Note: the PDK is modified. The flow below ran on IHP SG13G2 with a modified .lib file, in which the cells' delays, pin capacitances and power were randomly rescaled. The results are therefore not those of the original IHP SG13G2. The other PDK files (.lef, .gds, wire RC) are unchanged.

### config.mk
export PLATFORM = ihp-sg13g2
export DESIGN_NAME = mem_arbiter
export DESIGN_NICKNAME = d
export VERILOG_FILES = /design/src/rtl/rx32_mem_pkg.sv /design/src/rtl/mem_arbiter.sv
export SDC_FILE = /design/constraint.sdc
export NUM_CORES = 1
export LEC_CHECK = 0
export BUFFER_PORTS_ARGS = -buffer_cell sg13g2_buf_2
export CELL_PAD_IN_SITES_DETAIL_PLACEMENT = 1
export CELL_PAD_IN_SITES_GLOBAL_PLACEMENT = 1
export CORE_ASPECT_RATIO = 1.1
export CORE_MARGIN = 20
export CORE_UTILIZATION = 19
export DETAILED_ROUTE_END_ITERATION = 6
export GPL_TIMING_DRIVEN = 0
export LIB_FILES = /design/modified/sg13g2_stdcell_typ_1p20V_25C.lib
export PLACE_DENSITY = 0.91
export SYNTH_ARGS = -nofsm -noshare
export SYNTH_HDL_FRONTEND = slang
export SYNTH_SLANG_ARGS = --single-unit
### constraint.sdc
create_clock -name clk -period 3.9 [get_ports clk]
set_input_delay 0.585 -clock clk [delete_from_list [all_inputs] [get_ports clk]]
set_output_delay 0.585 -clock clk [all_outputs]
set_load 0.05 [all_outputs]
### src/rtl/rx32_mem_pkg.sv
// Shared types and defaults for the instruction/data memory arbiter.
package rx32_mem_pkg;

  localparam int STARVE_LIMIT_DEF = 4;

  typedef enum logic {
    ARB    = 1'b0,
    LOCKED = 1'b1
  } arb_state_t;

  typedef enum logic [1:0] {
    OWN_NONE = 2'd0,
    OWN_I    = 2'd1,
    OWN_D    = 2'd2
  } owner_t;

endpackage

### src/rtl/mem_arbiter.sv
// Two-port arbiter in front of a single-port memory with one-cycle read latency.
// Data port has priority; a saturating starvation counter forces an instruction slot.
//
// state  | meaning
// ARB    | both ports arbitrated; data wins unless instruction is starved
// LOCKED | data port owns memory for an atomic sequence; instruction blocked
module mem_arbiter
  import rx32_mem_pkg::*;
#(
  parameter int STARVE_LIMIT = STARVE_LIMIT_DEF
) (
  input  logic        clk,
  input  logic        reset,
  input  logic        i_req,
  input  logic [31:0] i_addr,
  output logic        i_gnt,
  output logic        i_rvalid,
  output logic [31:0] i_rdata,
  input  logic        d_req,
  input  logic        d_we,
  input  logic        d_lock,
  input  logic [31:0] d_addr,
  input  logic [31:0] d_wdata,
  output logic        d_gnt,
  output logic        d_rvalid,
  output logic [31:0] d_rdata,
  output logic        m_en,
  output logic        m_we,
  output logic [31:0] m_addr,
  output logic [31:0] m_wdata,
  input  logic [31:0] m_rdata
);

  localparam int CW = $clog2(STARVE_LIMIT + 1);
  localparam logic [CW-1:0] LIMIT = CW'(STARVE_LIMIT);

  arb_state_t    state, state_nxt;
  owner_t        owner, owner_nxt;
  logic          resp_we, resp_we_nxt;
  logic [CW-1:0] starve_cnt, starve_nxt;

  always_ff @(posedge clk) begin
    if (reset) begin
      state      <= ARB;
      owner      <= OWN_NONE;
      resp_we    <= 1'b0;
      starve_cnt <= '0;
    end else begin
      state      <= state_nxt;
      owner      <= owner_nxt;
      resp_we    <= resp_we_nxt;
      starve_cnt <= starve_nxt;
    end
  end

  always_comb begin
    i_gnt       = 1'b0;
    d_gnt       = 1'b0;
    state_nxt   = state;
    owner_nxt   = OWN_NONE;
    resp_we_nxt = 1'b0;
    starve_nxt  = '0;

    // Grants are forced low while reset is held so no outputs toggle.
    if (!reset) begin
      unique case (state)
        ARB: begin
          if (d_req && !(i_req && starve_cnt == LIMIT)) d_gnt = 1'b1;
          else if (i_req)                                i_gnt = 1'b1;
          if (d_gnt && d_lock) state_nxt = LOCKED;
        end
        LOCKED: begin
          d_gnt = d_req;
          if (!d_lock) state_nxt = ARB;
        end
        default: state_nxt = ARB;
      endcase
    end

    if (i_gnt) begin
      owner_nxt = OWN_I;
    end else if (d_gnt) begin
      owner_nxt   = OWN_D;
      resp_we_nxt = d_we;
    end

    if (i_req && !i_gnt)
      starve_nxt = (starve_cnt == LIMIT) ? starve_cnt : starve_cnt + 1'b1;
  end

  always_comb begin
    m_en    = i_gnt | d_gnt;
    m_we    = d_gnt & d_we;
    m_addr  = d_gnt ? d_addr : (i_gnt ? i_addr : 32'h0);
    m_wdata = d_gnt ? d_wdata : 32'h0;
  end

  // Response gating on reset suppresses a response whose grant preceded reset.
  assign i_rvalid = !reset && (owner == OWN_I);
  assign d_rvalid = !reset && (owner == OWN_D);
  assign i_rdata  = i_rvalid ? m_rdata : 32'h0;
  assign d_rdata  = (d_rvalid && !resp_we) ? m_rdata : 32'h0;

endmodule

### ihp-sg13g2_excerpts/config.mk
# Excerpt of ihp-sg13g2/config.mk
# The design's config.mk overrides what is set with ?=.
export DONT_USE_CELLS += \
sg13g2_lgcp_1 \
sg13g2_sighold \
sg13g2_slgcp_1 \
sg13g2_dfrbp_2
export IO_PLACER_V ?= Metal2
export IO_PLACER_H ?= Metal3
export MIN_ROUTING_LAYER    ?= Metal2
export MAX_ROUTING_LAYER    ?= Metal5
### ihp-sg13g2_excerpts/tech.lef
# Excerpt of ihp-sg13g2/lef/sg13g2_tech.lef
LAYER Metal1
  TYPE ROUTING ;
  DIRECTION HORIZONTAL ;
  PITCH 0.42 ;
  WIDTH 0.16 ;
END Metal1
LAYER Metal2
  TYPE ROUTING ;
  DIRECTION VERTICAL ;
  PITCH 0.48 ;
  WIDTH 0.20 ;
END Metal2
LAYER Metal3
  TYPE ROUTING ;
  DIRECTION HORIZONTAL ;
  PITCH 0.42 ;
  WIDTH 0.20 ;
END Metal3
LAYER Metal4
  TYPE ROUTING ;
  DIRECTION VERTICAL ;
  PITCH 0.48 ;
  WIDTH 0.20 ;
END Metal4
LAYER Metal5
  TYPE ROUTING ;
  DIRECTION HORIZONTAL ;
  PITCH 0.42 ;
  WIDTH 0.20 ;
END Metal5
# Excerpt of ihp-sg13g2/lef/sg13g2_stdcell.lef
SITE CoreSite
  CLASS CORE ;
  SIZE 0.48 BY 3.78 ;
END CoreSite
### ihp-sg13g2_excerpts/setRC.tcl
# Excerpt of ihp-sg13g2/setRC.tcl
# kohm/um and pF/um, for estimates until the routed wires are extracted.
set_layer_rc -layer Metal2 -resistance 2.53519E-03 -capacitance 1.69121E-04
set_layer_rc -layer Metal3 -resistance 1.54329E-03 -capacitance 1.82832E-04
set_layer_rc -layer Metal4 -resistance 6.31424E-04 -capacitance 1.66454E-04
set_layer_rc -layer Metal5 -resistance 6.84051E-04 -capacitance 8.57431E-05
set_wire_rc -signal -resistance 2.07259E-03 -capacitance 1.73072E-04
set_wire_rc -clock -resistance 2.48603E-03 -capacitance 1.44812E-04
### ihp-sg13g2_excerpts/modified/cells.lib
/* modified .lib (not the original values) */
/* Excerpt of the modified library that the flow read. Cells: for some kinds of gate, the type with
   the most instances after synthesis of the first run. Some cells of the worst setup path after
   layout of the first run are included. Delay tables are given for some arcs of that path, cut to
   the rows and columns near its slews and loads. The other tables are samples, cut to their first
   index points. Other cells, attributes and tables are omitted. */
/* /design/modified/sg13g2_stdcell_typ_1p20V_25C.lib (modified) */
library (sg13g2_stdcell_typ_1p20V_25C) {
  delay_model : table_lookup;
  capacitive_load_unit (1,pf);
  leakage_power_unit : "1pW";
  time_unit : "1ns";
  voltage_unit : "1V";
  nom_voltage : 1.2;
  power_lut_template (POWER_7x7ds1) {
    variable_1 : input_transition_time;
    variable_2 : total_output_net_capacitance;
  }
  lu_table_template (TIMING_DELAY_7x7ds1) {
    variable_1 : input_net_transition;
    variable_2 : total_output_net_capacitance;
  }
  power_lut_template (passive_POWER_7x1ds1) {
    variable_1 : input_transition_time;
  }
  cell (sg13g2_a21o_1) {
    area : 12.7008;
    cell_leakage_power : 83.8969;
    pin (X) {
      direction : "output";
      function : "((A1*A2)+B1)";
      timing () {
        related_pin : "A1";
        timing_sense : positive_unate;
        timing_type : combinational;
        cell_rise (TIMING_DELAY_7x7ds1) {
          index_1 ("0.0186, 0.0966, 0.174");
          index_2 ("0.001, 0.0234");
          values ( \
            "0.0726918, 0.136314", \
            "0.104979, 0.168713", \
            "0.12786, 0.192605" \
          );
        }
      }
      internal_power () {
        related_pin : "B1";
        rise_power (POWER_7x7ds1) {
          index_1 ("0.0186, 0.0966, 0.174");
          index_2 ("0.001, 0.0234");
          values ( \
            "0.00847486, 0.00903914", \
            "0.00799208, 0.00847098", \
            "0.00800168, 0.00832061" \
          );
        }
      }
    }
    pin (A1) {
      direction : "input";
      capacitance : 0.00266323;
      rise_capacitance : 0.00265578;
      fall_capacitance : 0.00267069;
    }
    pin (A2) {
      direction : "input";
      capacitance : 0.00275119;
      rise_capacitance : 0.00279436;
      fall_capacitance : 0.00270801;
    }
    pin (B1) {
      direction : "input";
      capacitance : 0.002579;
      rise_capacitance : 0.00264204;
      fall_capacitance : 0.00251596;
    }
  }
  cell (sg13g2_and2_1) {
    area : 9.072;
    cell_leakage_power : 78.4377;
    pin (X) {
      direction : "output";
      function : "(A*B)";
      timing () {
        related_pin : "B";
        timing_sense : positive_unate;
        timing_type : combinational;
        cell_fall (TIMING_DELAY_7x7ds1) {
          index_1 ("0.0186, 0.0966");
          index_2 ("0.001, 0.0234");
          values ( \
            "0.053457, 0.10263", \
            "0.0847083, 0.134865" \
          );
        }
      }
      internal_power () {
        related_pin : "B";
        rise_power (POWER_7x7ds1) {
          index_1 ("0.0186, 0.0966");
          index_2 ("0.001, 0.0234");
          values ( \
            "0.0119194, 0.0125333", \
            "0.0115434, 0.0120929" \
          );
        }
      }
    }
    pin (A) {
      direction : "input";
      capacitance : 0.00241543;
      rise_capacitance : 0.00241715;
      fall_capacitance : 0.0024137;
    }
    pin (B) {
      direction : "input";
      capacitance : 0.00240931;
      rise_capacitance : 0.00246002;
      fall_capacitance : 0.0023586;
    }
  }
  cell (sg13g2_buf_1) {
    area : 7.2576;
    cell_leakage_power : 84.9441;
    pin (X) {
      direction : "output";
      function : "A";
      timing () {
        related_pin : "A";
        timing_sense : positive_unate;
        timing_type : combinational;
        cell_fall (TIMING_DELAY_7x7ds1) {
          index_1 ("0.0186, 0.0966");
          index_2 ("0.0234, 0.039, 0.0648");
          values ( \
            "0.100339, 0.13278, 0.186156", \
            "0.132186, 0.164689, 0.218108" \
          );
        }
      }
    }
    pin (A) {
      direction : "input";
      capacitance : 0.00310084;
      rise_capacitance : 0.00314104;
      fall_capacitance : 0.00306065;
    }
  }
  cell (sg13g2_buf_2) {
    area : 9.072;
    pin (X) {
      direction : "output";
      function : "A";
      timing () {
        related_pin : "A";
        timing_sense : positive_unate;
        timing_type : combinational;
        cell_fall (TIMING_DELAY_7x7ds1) {
          index_1 ("0.0186, 0.0966");
          index_2 ("0.001, 0.0468, 0.078, 0.1296");
          values ( \
            "0.0567744, 0.113988, 0.146667, 0.200122", \
            "0.0905157, 0.148939, 0.181696, 0.235119" \
          );
        }
      }
    }
    pin (A) {
      direction : "input";
      capacitance : 0.00358839;
      rise_capacitance : 0.00364831;
      fall_capacitance : 0.00352846;
    }
  }
  cell (sg13g2_dfrbpq_1) {
    area : 48.9888;
    cell_leakage_power : 296.099;
    pin (Q) {
      direction : "output";
      function : "IQ";
      timing () {
        related_pin : "CLK";
        timing_sense : non_unate;
        timing_type : rising_edge;
        cell_rise (TIMING_DELAY_7x7ds1) {
          index_1 ("0.0186, 0.0966");
          index_2 ("0.001, 0.0234");
          values ( \
            "0.204769, 0.290238", \
            "0.253987, 0.34021" \
          );
        }
      }
    }
    pin (CLK) {
      direction : "input";
      capacitance : 0.00274198;
      rise_capacitance : 0.00293966;
      fall_capacitance : 0.00251136;
      internal_power () {
        rise_power (passive_POWER_7x1ds1) {
          index_1 ("0.0186, 0.0966");
          values ( \
            "0.0149132, 0.0143917" \
          );
        }
      }
    }
    pin (D) {
      direction : "input";
      capacitance : 0.00140542;
      rise_capacitance : 0.00139543;
      fall_capacitance : 0.00141542;
    }
    pin (RESET_B) {
      direction : "input";
      capacitance : 0.00503579;
      rise_capacitance : 0.00504562;
      fall_capacitance : 0.0050276;
    }
    ff (IQ,IQN) {
      clear : "RESET_B'";
      clocked_on : "CLK";
      next_state : "D";
    }
  }
  cell (sg13g2_inv_1) {
    area : 5.4432;
    cell_leakage_power : 25.8313;
    pin (Y) {
      direction : "output";
      function : "!(A)";
      timing () {
        related_pin : "A";
        timing_sense : negative_unate;
        timing_type : combinational;
        cell_rise (TIMING_DELAY_7x7ds1) {
          index_1 ("0.0186, 0.0966, 0.174");
          index_2 ("0.001, 0.0234");
          values ( \
            "0.0193308, 0.0798031", \
            "0.0374434, 0.119736", \
            "0.0464917, 0.151368" \
          );
        }
      }
    }
    pin (A) {
      direction : "input";
      capacitance : 0.00301082;
      rise_capacitance : 0.00306516;
      fall_capacitance : 0.0029565;
    }
  }
  cell (sg13g2_nand2_1) {
    area : 7.2576;
    cell_leakage_power : 51.1847;
    pin (Y) {
      direction : "output";
      function : "!(A*B)";
    }
    pin (A) {
      direction : "input";
      capacitance : 0.00265506;
      rise_capacitance : 0.00269343;
      fall_capacitance : 0.00261668;
    }
    pin (B) {
      direction : "input";
      capacitance : 0.00273987;
      rise_capacitance : 0.00284835;
      fall_capacitance : 0.00263138;
    }
  }
  cell (sg13g2_nand2b_2) {
    area : 14.5152;
    pin (Y) {
      direction : "output";
      function : "!(!A_N*B)";
      timing () {
        related_pin : "B";
        timing_sense : negative_unate;
        timing_type : combinational;
        cell_fall (TIMING_DELAY_7x7ds1) {
          index_1 ("0.0186, 0.0966, 0.174");
          index_2 ("0.001, 0.0468, 0.078");
          values ( \
            "0.0258467, 0.12135, 0.184069", \
            "0.0456355, 0.160153, 0.22358", \
            "0.0566288, 0.19388, 0.261169" \
          );
        }
      }
    }
    pin (A_N) {
      direction : "input";
      capacitance : 0.00202371;
      rise_capacitance : 0.00205352;
      fall_capacitance : 0.0019939;
    }
    pin (B) {
      direction : "input";
      capacitance : 0.00516641;
      rise_capacitance : 0.00525171;
      fall_capacitance : 0.0050811;
    }
  }
  cell (sg13g2_nor2_1) {
    area : 7.2576;
    cell_leakage_power : 38.974;
    pin (Y) {
      direction : "output";
      function : "!(A+B)";
    }
    pin (A) {
      direction : "input";
      capacitance : 0.00325353;
      rise_capacitance : 0.00322303;
      fall_capacitance : 0.00328402;
    }
    pin (B) {
      direction : "input";
      capacitance : 0.00312339;
      rise_capacitance : 0.00320226;
      fall_capacitance : 0.00304451;
    }
  }
  cell (sg13g2_nor2b_2) {
    area : 12.7008;
    pin (Y) {
      direction : "output";
      function : "!(A+!B_N)";
      timing () {
        related_pin : "A";
        timing_sense : negative_unate;
        timing_type : combinational;
        cell_fall (TIMING_DELAY_7x7ds1) {
          index_1 ("0.174, 0.3294, 0.6408");
          index_2 ("0.001, 0.0468");
          values ( \
            "0.0686956, 0.218445", \
            "0.0859993, 0.290856", \
            "0.108326, 0.397266" \
          );
        }
      }
    }
    pin (A) {
      direction : "input";
      capacitance : 0.00606867;
      rise_capacitance : 0.00623594;
      fall_capacitance : 0.0059014;
    }
    pin (B_N) {
      direction : "input";
      capacitance : 0.0028681;
      rise_capacitance : 0.00291577;
      fall_capacitance : 0.00282043;
    }
  }
  cell (sg13g2_tiehi) {
    area : 7.2576;
    cell_leakage_power : 30.1944;
    pin (L_HI) {
      direction : "output";
      function : "1";
    }
  }
  cell (sg13g2_xnor2_1) {
    area : 14.5152;
    cell_leakage_power : 146.075;
    pin (Y) {
      direction : "output";
      function : "!(A^B)";
      timing () {
        related_pin : "A";
        timing_sense : non_unate;
        timing_type : combinational;
        cell_rise (TIMING_DELAY_7x7ds1) {
          index_1 ("0.0186, 0.0966, 0.174");
          index_2 ("0.001, 0.0234, 0.039");
          values ( \
            "0.0685391, 0.234883, 0.348197", \
            "0.103242, 0.275415, 0.389188", \
            "0.124799, 0.310422, 0.425178" \
          );
        }
      }
    }
    pin (A) {
      direction : "input";
      capacitance : 0.00736454;
      rise_capacitance : 0.00740802;
      fall_capacitance : 0.00732107;
    }
    pin (B) {
      direction : "input";
      capacitance : 0.00666569;
      rise_capacitance : 0.00669359;
      fall_capacitance : 0.00663778;
    }
  }
}
# results with the modified .lib
* Word level (Yosys, flattened, before mapping)
Index checks and enable logic that the tools add are counted.
Widths: inputs -> output; s select.
** Cells by class
- Add/subtract/negate cells :: 1
- $mul :: 0
- Divide/modulo/power cells :: 0
- Order comparisons :: 0
- Equality and inequality tests :: 3
- Shift-type cells :: 0
- Multiplexer cells :: 19
- Bitwise logic cells :: 5
- Reduce and logical (&&, ||, !) cells :: 14
** Operator list (count)
- $mux 32 :: 5
- $mux 1 :: 11
- $logic_and 1x1->1 :: 7
- $logic_not 1->1 :: 4
- $pmux 1 s2 :: 2
- $reduce_or 2->1 :: 2
- $add 3x1->3 const B :: 1
- $eq 3x3->1 const B :: 1
- $not 1->1 :: 3
- $reduce_or 3->1 :: 1
- $eq 2x1->1 const B :: 1
- $eq 2x2->1 const B :: 1
- $mux 2 :: 1
- $and 1x1->1 :: 1
- $or 1x1->1 :: 1
** Word-level totals
- Bits in registers :: 7
- Latch bits :: 0
- Memory bits (writable) :: 0
- Memory bits (read-only) :: 0
- Input bits :: 134
- Output and inout port bits :: 134
- Word-level logic and storage cells :: 47
- Memories kept :: 0

* Logic depth before layout (Yosys ltp)
Gate-level depths: netlist of the first run.
- Word-level depth :: 11
- Depth in mapped cells :: 5
- Gate-level depth less buffers :: 4

* Worst setup path before layout of the first run
OpenSTA, ideal clock, no wires.
- Path type :: input to output
- From :: input reset
- To :: output d_rdata[0]
- Arrival :: 2.096 ns
- Data required time :: 3.315 ns
- Setup slack :: 1.219 ns
- Cell stages on the path :: 4
- Buffers on the path :: 1
- Cell sequence :: nor3_1 -> nor2b_1 -> buf_1 -> and2_1
** On the way
- Longest elaborated chain between the ends :: 4
** RTL lines
- start: declaration :: line mem_arbiter.sv:13 : input logic reset,
- $logic_not 1->1 :: line mem_arbiter.sv:100 : assign d_rvalid = !reset && (owner == OWN_D);
- $logic_and 1x1->1 :: line mem_arbiter.sv:100
- $logic_and 1x1->1 :: line mem_arbiter.sv:102 : assign d_rdata = (d_rvalid && !resp_we) ? m_rdata : 32'h0;
- $mux 32 :: line mem_arbiter.sv:102
- end: declaration :: line mem_arbiter.sv:26 : output logic [31:0] d_rdata,
Every way passes these cells.

* Worst setup path after layout of the first run
- From :: input i_req
- To :: output m_wdata[25]
** On the way
- Longest elaborated chain between the ends :: 9
** RTL lines
- start: declaration :: line mem_arbiter.sv:14 : input logic i_req,
- $logic_and 1x1->1 :: line mem_arbiter.sv:68 : if (d_req && !(i_req && starve_cnt == LIMIT)) d_gnt = 1'b1;
- $logic_not 1->1 :: line mem_arbiter.sv:68
- $logic_and 1x1->1 :: line mem_arbiter.sv:68
- $mux 1 :: line mem_arbiter.sv:68
- $mux 1 :: line mem_arbiter.sv:66 : unique case (state)
- $mux 1 :: line mem_arbiter.sv:65 : if (!reset) begin
- $pmux 1 s2 :: line mem_arbiter.sv:66
- $mux 1 :: line mem_arbiter.sv:65
- $mux 32 :: line mem_arbiter.sv:95 : m_wdata = d_gnt ? d_wdata : 32'h0;
- end: declaration :: line mem_arbiter.sv:30 : output logic [31:0] m_wdata,
Every way passes these cells. The select of a mux whose other input is x is not followed.

* Use of the excerpt's cells after synthesis of the first run
** Cells by type
- and2_1 :: count 98, area 889.1 um2
- nor2_1 :: count 34, area 246.8 um2
- nand2_1 :: count 33, area 239.5 um2
- a21o_1 :: count 32, area 406.4 um2
- buf_1 :: count 12, area 87.1 um2
- dfrbpq_1 :: count 7, area 342.9 um2
- inv_1 :: count 4, area 21.8 um2
- buf_2 :: count 3, area 27.2 um2
- xnor2_1 :: count 2, area 29.0 um2
- nor2b_2 :: count 2, area 25.4 um2
- nand2b_2 :: count 1, area 14.5 um2
- tiehi :: count 1, area 7.3 um2
- other types (10) :: count 20, area 217.7 um2
- total :: count 249, area 2554.7 um2

* Slew, load and delay along the final worst setup path of the first run
With extracted wires. A load is pins plus wire; the timer also models wire resistance, so a delay can differ from the table's value at that load.
** Start of the path
- Path type :: input to output
- Arrival at the input port :: 0.5850 ns
** Arcs
- buf_2 :: pins A -> X, edge in and out rise -> rise, input wire delay 0.0001 ns, input slew 0.0003 ns, output load 0.0155 pF, cell delay 0.0644 ns, output arrival 0.6495 ns
- nand2b_2 :: pins B -> Y, edge in and out rise -> fall, input wire delay 0.0002 ns, input slew 0.0382 ns, output load 0.0114 pF, cell delay 0.0536 ns, output arrival 0.7032 ns
- nor4_2 :: pins D -> Y, edge in and out fall -> rise, input wire delay 0.0001 ns, input slew 0.0454 ns, output load 0.0370 pF, cell delay 0.4014 ns, output arrival 1.1048 ns
- nor2b_2 :: pins A -> Y, edge in and out rise -> fall, input wire delay 0.0004 ns, input slew 0.4947 ns, output load 0.0410 pF, cell delay 0.3143 ns, output arrival 1.4195 ns
- buf_4 :: pins A -> X, edge in and out fall -> fall, input wire delay 0.0011 ns, input slew 0.2602 ns, output load 0.0141 pF, cell delay 0.1431 ns, output arrival 1.5638 ns
- buf_1 :: pins A -> X, edge in and out fall -> fall, input wire delay 0.0001 ns, input slew 0.0334 ns, output load 0.0301 pF, cell delay 0.1199 ns, output arrival 1.6838 ns
- and2_1 :: pins B -> X, edge in and out fall -> fall, input wire delay 0.0002 ns, input slew 0.0919 ns, output load 0.0068 pF, cell delay 0.0957 ns, output arrival 1.7797 ns
- buf_2 :: pins A -> X, edge in and out fall -> fall, input wire delay 0.0001 ns, input slew 0.0284 ns, output load 0.0563 pF, cell delay 0.1275 ns, output arrival 1.9073 ns
** End of the path
- Arrival :: 1.9085 ns
- Data required time :: 3.3150 ns
- Setup slack :: 1.4065 ns

# results with the modified .lib
==> impl_results.rst, run 1 <==
.. list-table::
   :header-rows: 1

   * - Metric
     - Value
   * - Clock tree buffer depth
     - 2
   * - Deepest level of the CTS H-tree
     - 1
   * - Outcome
     - complete, no violations
   * - Number of max-fanout violations in the final report
     - 0
   * - RSZ-0062 raised after global routing
     - no
   * - Avg Cell Area, Syn
     - 10.3 µm²
   * - Critical path start-end classification
     - input pin to output port
   * - Power Total
     - 405 µW
   * - Max-slew violation count
     - 0
   * - Area growth from synthesis to final layout
     - 104%
   * - Initial Utilization
     - 19.7%
   * - Required time of the worst setup path
     - 3.31 ns
   * - Post-CTS setup repair buffer count
     - 0
   * - Detailed Route Iter0 Violations
     - 68
   * - First-pass GRT wire length
     - 22200 µm
   * - Pin count of the biggest net entering global routing
     - 9
   * - Insertion delay of the later-clocked pin in the worst-skew pair
     - 0.15 ns
   * - Estimated wirelength of the detail-placed design
     - 14900 µm
   * - Number of buffers inserted by port buffering
     - 267
   * - TritonCTS Buffers
     - 3
   * - Vias in the first global route
     - 2676
   * - Final period util
     - 63.9%
   * - Setup slack on the worst flop-to-flop path
     - 2.51 ns
   * - Final core area utilization
     - 40.2%
   * - Wire per inst
     - 29.8 µm
   * - Max_cap viols
     - 0
   * - Post-synthesis cell type count
     - 22
   * - Placer congestion estimate
     - 0.623
   * - Post-Route Skew
     - 0.00175 ns
   * - Most frequent standard cell in the layout excluding fill and tap cells
     - sg13g2_buf_2
   * - Total negative slack for setup checks
     - 0 ns
   * - Core outline area
     - 0.0129 mm²
   * - Tapcell Cnt
     - 0
   * - Area of all placed cells without fillers
     - 0.00520 mm²
   * - Number of remaining DRC errors
     - 0
   * - Final hold violations
     - 0
   * - Register clock-pin slew on the reported worst setup and hold paths
     - 0.03 ns
   * - Min cycle time layout
     - 2.49 ns
   * - Final antenna-violating net count
     - 0
   * - Type of destination of the critical path
     - output port
   * - Peak clock frequency supported by timing
     - 401 MHz
   * - Final WL
     - 16200 µm
   * - Antenna cells
     - 0
   * - Global router's overall resource usage
     - 8.47%
   * - DIE WIDTH
     - 151 µm
   * - Synthesized flop and latch total
     - 7
   * - Top library cells by usage in the layout, fill and taps aside
     - 270 x sg13g2_buf_2, 98 x sg13g2_and2_1, 34 x sg13g2_nor2_1, 33 x sg13g2_nand2_1, 32 x sg13g2_a21o_1
   * - Fraction of layout instances using a drive strength above 1
     - 51.8%
   * - Area of the die
     - 0.0243 mm²
   * - Power density over the cells
     - 77.9 mW/mm²
   * - Maximum vdd ir drop
     - 368 µV
   * - Via Count
     - 2606
   * - Count of clock tree sinks
     - 7
   * - Placed cell area
     - 0.00515 mm²
   * - Wl on Metal2
     - 9260 µm
   * - Total length of routed Metal4 wires
     - 207 µm
   * - Overflow left after global routing
     - 0
   * - Number of placement rows
     - 31
   * - Arrival @ worst endpoint
     - 1.91 ns
   * - Average via count per standard cell
     - 4.79
   * - Floorplan die height
     - 162 µm
   * - Mapped Area
     - 0.00255 mm²
   * - Number of gates given a new drive strength after cts
     - 0
   * - Type of the tightest min-delay check
     - flip-flop to flip-flop
   * - Sequential cell area fraction in the yosys report
     - 13.4%
   * - Critical Path Source Type
     - input pin
   * - Number of I/O pins
     - 268
   * - Clk root buf
     - sg13g2_buf_4
   * - Worst slew margin relative to its limit
     - 78.2%
   * - Instance count of the mapped netlist
     - 249
   * - Initial antenna violation count
     - 0
   * - Biggest fanout along the worst timing path
     - 8
   * - Hold Worst Slack
     - 0.439 ns
   * - Number of setup violations in the final report
     - 0
   * - Slew at the pin closest to its max-slew limit
     - 0.546 ns
   * - Total leakage power
     - 251 nW
   * - Synthesis Warnings
     - 1
   * - Hold Buf Count CTS
     - 0
   * - Metal3 Wirelength
     - 6750 µm
   * - Count of nets after finishing
     - 679
   * - Pre-Repair DR Iteration Count
     - 4
   * - TritonCTS clock tree
     - built
-- cell type report --
class | instances | area, µm²
multi-input cells | 218 | 2020
plain buffers | 18 | 158
clock inverters | 1 | 5.44
inverters | 5 | 29.0
tie cells | 7 | 50.8
clock buffers | 3 | 43.5
flip-flops and latches | 7 | 343
repair buffers | 285 | 2550
fillers | 1103 | 7740
-- final timing paths --
path / end / from / depth (start not counted)
max reg2reg: resp_we / starve_cnt[1] / 3
min: owner[0] / state / 1
max: m_wdata[25] / i_req / 8
min reg2reg: owner[0] / state / 1
-- kinds of logic (layout without fill, tap and decap cells) --
family,count (synthesis),after routing,synth area share (%)
AO/OA/AOI/OAI,35,35,17.0
XOR/XNOR,2,2,1.14
buffers and inverters,23,312,7.32
flip-flops,7,7,13.4
other,1,7,0.284
AND/OR/NAND/NOR,181,181,60.9
-- cell usage after synthesis (all sizes together) --
| cell type | n | area [µm²] |
|---|---|---|
| nor2b | 4 | 43.5 |
| nor2 | 34 | 247 |
| dfrbpq | 7 | 343 |
| nor4 | 2 | 32.7 |
| inv | 5 | 29.0 |
| nor3 | 7 | 70.8 |
| nand2b | 2 | 23.6 |
| a21oi | 3 | 27.2 |
| buf | 18 | 158 |
| nand3 | 1 | 9.07 |
| tiehi | 1 | 7.26 |
| and2 | 98 | 889 |
| nand2 | 33 | 240 |
| a21o | 32 | 406 |
| xnor2 | 2 | 29.0 |
-- state kept, by name, summed over array words and instances (netlist names) --
name        flops
starve_cnt      3
owner           2
resp_we         1
state           1
-- routing by layer --
metal   share of wire [%]  global-route usage, %
Metal4                1.3                      0
Metal5                  0                      0
Metal3                 42                   12.2
Metal2                 57                   22.8
-- power by group --
group          switching [mW]  internal (mW)  total [mW]
sequential            0.00132          0.135       0.136
combinational           0.133         0.0885       0.222
clock                  0.0187         0.0280      0.0470
-- per-stage QoR --
| stage | instances | worst slack [ns] |
|---|---|---|
| finish | 544 | 1.41 |
| global route | 544 | 1.24 |
| CTS | 544 | 1.37 |
| detailed placement | 540 | 1.37 |
| global placement | 522 | 1.51 |
| floorplan | 255 | 1.22 |
-- critical path, stage by stage --
cell and delay, ns:
sg13g2_buf_2 0.06, sg13g2_nand2b_2 0.05, sg13g2_nor4_2 0.40, sg13g2_nor2b_2 0.31, sg13g2_buf_4 0.14, sg13g2_buf_1 0.12, sg13g2_and2_1 0.10, sg13g2_buf_2 0.13
No activity file was read; power rests on OpenSTA's default activity.
==> run 2: changes to the inputs <==
--- a/config.mk
+++ b/config.mk
@@ -10,11 +10,11 @@
 export CELL_PAD_IN_SITES_GLOBAL_PLACEMENT = 1
 export CORE_ASPECT_RATIO = 1.1
 export CORE_MARGIN = 20
-export CORE_UTILIZATION = 19
+export CORE_UTILIZATION = 16
 export DETAILED_ROUTE_END_ITERATION = 6
 export GPL_TIMING_DRIVEN = 0
 export LIB_FILES = /design/modified/sg13g2_stdcell_typ_1p20V_25C.lib
-export PLACE_DENSITY = 0.91
+export PLACE_DENSITY = 0.82
 export SYNTH_ARGS = -nofsm -noshare
 export SYNTH_HDL_FRONTEND = slang
 export SYNTH_SLANG_ARGS = --single-unit
==> constraint.sdc (replaced) <==
create_clock -name clk -period 2.06 [get_ports clk]
set_input_delay 0.309 -clock clk [delete_from_list [all_inputs] [get_ports clk]]
set_output_delay 0.309 -clock clk [all_outputs]
set_load 0.05 [all_outputs]
# results with the modified .lib
==> impl_results.rst, run 2 (same netlist as run 1, synthesis figures left out) <==
.. list-table::
   :header-rows: 1

   * - Metric
     - Value
   * - Outcome
     - complete, no violations (unchanged)
   * - Min cycle time layout
     - 1.91 ns
   * - Tapcell Cnt
     - 0 (unchanged)
   * - Area of all placed cells without fillers
     - 0.00525 mm² (was 0.00520 mm²)
   * - Count of nets after finishing
     - 683 (was 679)
   * - Overflow left after global routing
     - 0 (unchanged)
   * - Delay of the slowest cell on the worst path
     - 0.28 ns (was 0.40 ns)
   * - Floorplan die height
     - 173 µm (was 162 µm)
   * - Top library cells by usage in the layout, fill and taps aside
     - 273 x sg13g2_buf_2, 98 x sg13g2_and2_1, 34 x sg13g2_nor2_1, 33 x sg13g2_nand2_1, 32 x sg13g2_a21o_1 (was 270 x sg13g2_buf_2, 98 x sg13g2_and2_1, 34 x sg13g2_nor2_1, 33 x sg13g2_nand2_1, 32 x sg13g2_a21o_1)
   * - Insertion delay of the later-clocked pin in the worst-skew pair
     - 0.16 ns (was 0.15 ns)
   * - Antenna cells
     - 0 (unchanged)
   * - Final WL
     - 16600 µm (was 16200 µm)
   * - Pre-Repair DR Iteration Count
     - 4 (unchanged)
   * - Average via count per standard cell
     - 4.61 (was 4.79)
   * - Worst path bufs/invs
     - 5 (was 4)
   * - Max-slew violation count
     - 0 (unchanged)
   * - DIE WIDTH
     - 160 µm (was 151 µm)
   * - Register clock-pin slew on the reported worst setup and hold paths
     - 0.03 ns (about the same)
   * - Cell-by-cell listing of the critical path
     - nand2b_2 > nor4_2 > buf_2 > buf_2 > buf_2 > buf_1 > nor2_1 > a21o_1 > buf_2 (was buf_2 > nand2b_2 > nor4_2 > nor2b_2 > buf_4 > buf_1 > and2_1 > buf_2)
   * - Post-route setup slack
     - 0.146 ns (was 1.41 ns)
   * - Post-Route Skew
     - 0.00293 ns (was 0.00175 ns)
   * - Deepest level of the CTS H-tree
     - 1 (unchanged)
   * - TritonCTS Buffers
     - 3 (unchanged)
   * - Logic depth of the worst setup path including buffers
     - 9 (was 8)
   * - Most flop-heavy register
     - starve_cnt (unchanged)
   * - Wire per inst
     - 30.2 µm (was 29.8 µm)
   * - Fraction of layout instances using a drive strength above 1
     - 52.4% (was 51.8%)
   * - Arrival @ worst endpoint
     - 1.61 ns (was 1.91 ns)
   * - TritonCTS clock tree
     - built (unchanged)
   * - Placer congestion estimate
     - 0.670 (was 0.623)
   * - Max_cap viols
     - 0 (unchanged)
   * - Final hold violations
     - 0 (unchanged)
   * - Number of buffers inserted by port buffering
     - 267 (unchanged)
   * - Setup slack on the worst flop-to-flop path
     - 0.92 ns (was 2.51 ns)
   * - Start of the worst register-to-register path
     - state (was starve_cnt[1])
   * - Number of setup violations in the final report
     - 0 (unchanged)
   * - Area of the die
     - 0.0277 mm² (was 0.0243 mm²)
   * - Number of flip-flops under the largest register name
     - 3 (unchanged)
   * - Clock tree buffer depth
     - 2 (unchanged)
   * - Worst Hold Path Cells
     - 2 (was 1)
   * - Critical path's top delay family
     - buffers and inverters (was simple AND/OR/NAND/NOR gates)
   * - Biggest fanout along the worst timing path
     - 8 (unchanged)
   * - Global router's overall resource usage
     - 7.64% (was 8.47%)
   * - Most frequent CP cell
     - sg13g2_buf_2 (unchanged)
   * - Start point of the worst hold path
     - d_we (was state)
   * - Detailed Route Iter0 Violations
     - 87 (was 68)
   * - Number of placement rows
     - 34 (was 31)
   * - Worst hold path endpoint
     - resp_we (was owner[0])
   * - Initial antenna violation count
     - 0 (unchanged)
   * - Total negative slack for setup checks
     - 0 ns (unchanged)
   * - Maximum vdd ir drop
     - 1080 µV (was 368 µV)
   * - Critical path start-end classification
     - flip-flop to output port (was input pin to output port)
   * - Total leakage power
     - 328 nW (was 251 nW)
   * - Count of clock tree sinks
     - 7 (unchanged)
   * - Power density over the cells
     - 147 mW/mm² (was 77.9 mW/mm²)
   * - Clk root buf
     - sg13g2_buf_4 (unchanged)
   * - Critical Path Source Type
     - flip-flop (was input pin)
   * - Required time of the worst setup path
     - 1.75 ns (was 3.31 ns)
   * - Core outline area
     - 0.0154 mm² (was 0.0129 mm²)
   * - Pin count of the biggest net entering global routing
     - 11 (was 9)
   * - Placed cell area
     - 0.00515 mm² (unchanged)
   * - Via Count
     - 2529 (was 2606)
   * - Number of max-fanout violations in the final report
     - 0 (unchanged)
   * - Area growth from synthesis to final layout
     - 105% (was 104%)
   * - R2r endpoint
     - owner[1] (was resp_we)
   * - Number of I/O pins
     - 268 (unchanged)
   * - Worst Setup Slack post-DPL
     - 0.0101 ns (was 1.37 ns)
   * - RSZ-0062 raised after global routing
     - no (unchanged)
   * - Initial Utilization
     - 16.6% (was 19.7%)
   * - Slew at the pin closest to its max-slew limit
     - 0.342 ns (was 0.546 ns)
   * - Worst slew margin relative to its limit
     - 86.4% (was 78.2%)
   * - Largest registers
     - starve_cnt x3, owner x2 (unchanged)
   * - Final period util
     - 92.9%
   * - Vias in the first global route
     - 2683 (was 2676)
   * - Depth of the most critical reg-to-reg path
     - 6 (was 3)
   * - Final antenna-violating net count
     - 0 (unchanged)
   * - Most frequent standard cell in the layout excluding fill and tap cells
     - sg13g2_buf_2 (unchanged)
   * - Estimated wirelength of the detail-placed design
     - 15100 µm (was 14900 µm)
   * - Peak clock frequency supported by timing
     - 522 MHz
   * - First-pass GRT wire length
     - 22900 µm (was 22200 µm)
   * - Number of remaining DRC errors
     - 0 (unchanged)
   * - Type of destination of the critical path
     - output port (unchanged)
   * - Type of the tightest min-delay check
     - input pin to flip-flop (was flip-flop to flip-flop)
   * - CP max-delay cell
     - sg13g2_dfrbpq_1 (was sg13g2_nor4_2)
==> run 2: per-stage QoR <==
step	total power, mW	hold slack [ns]	utilization (%)	instances
floorplan	0.500	0.378	-	255
global placement	0.667	0.407	32.6	522
detailed placement	0.682	0.425	33.4	539
CTS	0.774	0.329	33.9	546
global route	0.804	0.327	34.0	548
finish	0.771	0.323	34.0	548
==> run 2: report_power, final <==
part           switching, mW  internal (mW)
combinational          0.254          0.168
sequential           0.00265          0.255
clock                 0.0382         0.0531
==> run 2: worst max-delay path by stage <==
stage	start	endpoint
floorplan	reset	d_rdata[0]
global placement	i_req	m_wdata[9]
detailed placement	i_req	m_wdata[8]
CTS	owner[0]	i_rdata[28]
global route	state	m_addr[25]
finish	state	m_addr[10]
==> run 2: routing by layer <==
metal   GRT usage [%]  routed length, µm  vias to the layer above
Metal1              -                  -                     1370
Metal2           18.9               8620                     1135
Metal3           12.5               7770                       24
Metal4              0                167                        0
Metal5              0                  0                        -
==> run 2: area by class of cell <==
| class | count | area [µm²] |
|---|---|---|
| buffer | 18 | 158 |
| clock buffer | 3 | 43.5 |
| clock inverter | 1 | 5.44 |
| fill | 1296 | 10200 |
| inverter | 5 | 29.0 |
| multi-input combinational | 218 | 2030 |
| sequential | 7 | 343 |
| tie | 7 | 50.8 |
| timing repair buffer | 289 | 2590 |
==> run 2: what timing repair did <==
item,4_1_cts,5_1_grt
setup buffers,3,1
endpoints found under the setup margin,38,26
resized for setup,0,1
pin swaps,1,1
hold buffers,0,0
==> run 3: changes to the inputs <==
==> config.mk (replaced) <==
export PLATFORM = ihp-sg13g2
export DESIGN_NAME = mem_arbiter
export DESIGN_NICKNAME = d
export VERILOG_FILES = /design/src/rtl/rx32_mem_pkg.sv /design/src/rtl/mem_arbiter.sv
export SDC_FILE = /design/constraint.sdc
export NUM_CORES = 1
export LEC_CHECK = 0
export BUFFER_PORTS_ARGS = -buffer_cell sg13g2_buf_2
export CELL_PAD_IN_SITES_DETAIL_PLACEMENT = 2
export CELL_PAD_IN_SITES_GLOBAL_PLACEMENT = 2
export CORE_ASPECT_RATIO = 1.1
export CORE_MARGIN = 20
export CORE_UTILIZATION = 11
export CTS_BUF_LIST = sg13g2_buf_8
export DETAILED_ROUTE_END_ITERATION = 6
export GPL_TIMING_DRIVEN = 0
export LIB_FILES = /design/modified/sg13g2_stdcell_typ_1p20V_25C.lib
export PLACE_DENSITY = 0.81
export SYNTH_ARGS = -nofsm -noshare
export SYNTH_HDL_FRONTEND = slang
export SYNTH_SLANG_ARGS = --single-unit
# results with the modified .lib
==> impl_results.rst, run 3 (same netlist as run 1, synthesis figures left out) <==
.. list-table::
   :header-rows: 1

   * - Metric
     - Value
   * - Sequential cell fraction of total power
     - 30.9% (was 33.4%)
   * - Critical Path Source Type
     - flip-flop (unchanged)
   * - Initial antenna violation count
     - 0 (unchanged)
   * - Switch Pwr
     - 305 µW (was 295 µW)
   * - Number of flip-flops under the largest register name
     - 3 (unchanged)
   * - Vias in the first global route
     - 2828 (was 2683)
   * - Type of destination of the critical path
     - output port (unchanged)
   * - Number of I/O pins
     - 268 (unchanged)
   * - Total negative slack for setup checks
     - 0 ns (unchanged)
   * - Power density over the cells
     - 158 mW/mm² (was 147 mW/mm²)
   * - Number of max-fanout violations in the final report
     - 0 (unchanged)
   * - Post-route setup slack
     - 0.183 ns (was 0.146 ns)
   * - Peak clock frequency supported by timing
     - 533 MHz (was 522 MHz)
   * - Count of nets after finishing
     - 686 (was 683)
   * - Worst hold path endpoint
     - resp_we (unchanged)
   * - Setup slack on the worst flop-to-flop path
     - 0.91 ns (was 0.92 ns)
   * - Largest registers
     - starve_cnt x3, owner x2 (unchanged)
   * - Clock network fraction of total power
     - 17.7% (was 11.9%)
   * - Final period util
     - 91.1% (was 92.9%)
   * - Tapcell Cnt
     - 0 (unchanged)
   * - Maximum vdd ir drop
     - 1740 µV (was 1080 µV)
   * - Metal3 Wirelength
     - 9160 µm (was 7770 µm)
   * - Global router's overall resource usage
     - 6.31% (was 7.64%)
   * - Insertion delay of the later-clocked pin in the worst-skew pair
     - 0.12 ns (was 0.16 ns)
   * - TritonCTS clock tree
     - built (unchanged)
   * - Post-placement cell count
     - 540 (was 539)
   * - First-pass GRT wire length
     - 25100 µm (was 22900 µm)
   * - Power Total
     - 837 µW (was 771 µW)
   * - Clk root buf
     - sg13g2_buf_8 (was sg13g2_buf_4)
   * - Worst Setup Slack post-DPL
     - -0.155 ns (was 0.0101 ns)
   * - Critical path's top delay family
     - buffers and inverters (unchanged)
   * - TritonCTS Buffers
     - 3 (unchanged)
   * - Max-slew violation count
     - 0 (unchanged)
   * - RSZ-0062 raised after global routing
     - no (unchanged)
   * - Cell-by-cell listing of the critical path
     - nor2_1 > a21oi_1 > nor3_2 > buf_2 > buf_1 > buf_1 > a21o_1 > buf_2 (was nand2b_2 > nor4_2 > buf_2 > buf_2 > buf_2 > buf_1 > nor2_1 > a21o_1 > buf_2)
   * - Fraction of layout instances using a drive strength above 1
     - 51.9% (was 52.4%)
   * - Clock tree buffer depth
     - 2 (unchanged)
   * - Outcome
     - complete, no violations (unchanged)
   * - Wire per inst
     - 33.8 µm (was 30.2 µm)
   * - Number of remaining DRC errors
     - 0 (unchanged)
   * - Slew at the pin closest to its max-slew limit
     - 0.574 ns (was 0.342 ns)
   * - Post-Route Skew
     - 0.000313 ns (was 0.00293 ns)
   * - Final hold violations
     - 0 (unchanged)
   * - DIE WIDTH
     - 185 µm (was 160 µm)
   * - Start of the worst register-to-register path
     - state (unchanged)
   * - Max_cap viols
     - 0 (unchanged)
   * - Via Count
     - 2532 (was 2529)
   * - Total length of routed Metal4 wires
     - 123 µm (was 167 µm)
   * - Estimated wirelength of the detail-placed design
     - 17200 µm (was 15100 µm)
   * - R2r endpoint
     - resp_we (was owner[1])
   * - Area used by multi-input combinational logic
     - 0.00202 mm² (was 0.00203 mm²)
   * - Final WL
     - 18600 µm (was 16600 µm)
   * - Core outline area
     - 0.0225 mm² (was 0.0154 mm²)
   * - Average via count per standard cell
     - 4.60 (was 4.61)
   * - Area growth from synthesis to final layout
     - 108% (was 105%)
   * - Most frequent standard cell in the layout excluding fill and tap cells
     - sg13g2_buf_2 (unchanged)
   * - Count of clock tree sinks
     - 7 (unchanged)
   * - Wl on Metal2
     - 9340 µm (was 8620 µm)
   * - Worst path bufs/invs
     - 4 (was 5)
   * - Worst slew margin relative to its limit
     - 77.1% (was 86.4%)
   * - Pre-Repair DR Iteration Count
     - 4 (unchanged)
   * - Deepest level of the CTS H-tree
     - 1 (unchanged)
   * - Required time of the worst setup path
     - 1.75 ns (about the same)
   * - Number of placement rows
     - 41 (was 34)
   * - Start point of the worst hold path
     - d_we (unchanged)
   * - Sequential Area
     - 343 µm² (unchanged)
   * - Total leakage power
     - 576 nW (was 328 nW)
   * - Critical path start-end classification
     - flip-flop to output port (unchanged)
   * - Placer congestion estimate
     - 0.644 (was 0.670)
   * - Biggest fanout along the worst timing path
     - 8 (unchanged)
   * - Area of all placed cells without fillers
     - 0.00531 mm² (was 0.00525 mm²)
   * - Number of filler cells placed in the layout
     - 1793 (was 1296)
   * - Pin count of the biggest net entering global routing
     - 9 (was 11)
   * - Most flop-heavy register
     - starve_cnt (unchanged)
   * - Placed cell area
     - 0.00516 mm² (was 0.00515 mm²)
   * - Internal power
     - 532 µW (was 477 µW)
   * - Top library cells by usage in the layout, fill and taps aside
     - 272 x sg13g2_buf_2, 98 x sg13g2_and2_1, 34 x sg13g2_buf_1, 34 x sg13g2_nor2_1, 33 x sg13g2_nand2_1 (was 273 x sg13g2_buf_2, 98 x sg13g2_and2_1, 34 x sg13g2_nor2_1, 33 x sg13g2_nand2_1, 32 x sg13g2_a21o_1)
   * - Register clock-pin slew on the reported worst setup and hold paths
     - 0.02 ns (was 0.03 ns)
   * - Part of the total power dissipated in combinational logic
     - 51.4% (was 54.7%)
   * - Type of the tightest min-delay check
     - input pin to flip-flop (unchanged)
   * - Min cycle time layout
     - 1.88 ns (was 1.91 ns)
   * - Detailed Route Iter0 Violations
     - 81 (was 87)
   * - Initial Utilization
     - 11.4% (was 16.6%)
   * - Worst Hold Path Cells
     - 2 (unchanged)
   * - Switching portion of total power
     - 36.4% (was 38.2%)
   * - Number of setup violations in the final report
     - 0 (unchanged)
   * - Final antenna-violating net count
     - 0 (unchanged)
   * - Number of buffers inserted by port buffering
     - 267 (unchanged)
   * - Overflow left after global routing
     - 0 (unchanged)
   * - Finished Layout Cells
     - 551 (was 548)
   * - Antenna cells
     - 0 (unchanged)
   * - CP max-delay cell
     - sg13g2_dfrbpq_1 (unchanged)
   * - Floorplan die height
     - 200 µm (was 173 µm)
   * - Arrival @ worst endpoint
     - 1.57 ns (was 1.61 ns)
   * - Area of the die
     - 0.0370 mm² (was 0.0277 mm²)
   * - Depth of the most critical reg-to-reg path
     - 7 (was 6)
   * - Delay of the slowest cell on the worst path
     - 0.29 ns (was 0.28 ns)
run 3: power groups by stage:
stage / Combinational [mW] / Sequential [mW] / Clock, mW
global placement: 0.414 / 0.260 / 0
floorplan: 0.241 / 0.260 / 0
finish: 0.431 / 0.259 / 0.148
global route: 0.456 / 0.259 / 0.157
CTS: 0.434 / 0.259 / 0.151
detailed placement: 0.430 / 0.260 / 0
run 3: area by class of cell:
class,count,area share (%)
tie cells,7,0.958
repair buffers,292,49.5
clock buffers,3,1.33
inverters,5,0.547
clock inverters,1,0.103
multi-input cells,218,38.2
plain buffers,18,2.98
flip-flops and latches,7,6.46
run 3: per-layer routing:
metal,share of wire (%),global-route usage [%]
Metal2,50,14.9
Metal3,49,10.7
Metal5,0,0
Metal4,0.66,0
run 3: stage by stage:
stage                     util [%]  hold slack, ns
after floorplan                  -           0.378
after detailed placement      23.0           0.431
after global routing          23.6           0.368
after global placement        22.4           0.425
after CTS                     23.5           0.360
final                         23.6           0.356
run 3: worst max path at each step:
| stage | to | from | cells past startpoint |
|---|---|---|---|
| 2_1_floorplan | d_rdata[0] | reset | 4 |
| 3_3_place_gp | m_wdata[10] | i_req | 7 |
| 3_5_place_dp | m_wdata[28] | i_req | 8 |
| 4_1_cts | m_addr[10] | starve_cnt[1] | 7 |
| 5_1_grt | i_rdata[26] | owner[0] | 6 |
| 6_report | m_addr[10] | starve_cnt[1] | 8 |
run 3: timing repair:
action / in CTS / in global routing
hold buffers: 0 / 0
endpoints found under the hold margin: 0 / 0
resized for setup: 0 / 0
pin swaps: 1 / 2
setup endpoints to repair: 58 / 24
setup buffers: 4 / 3
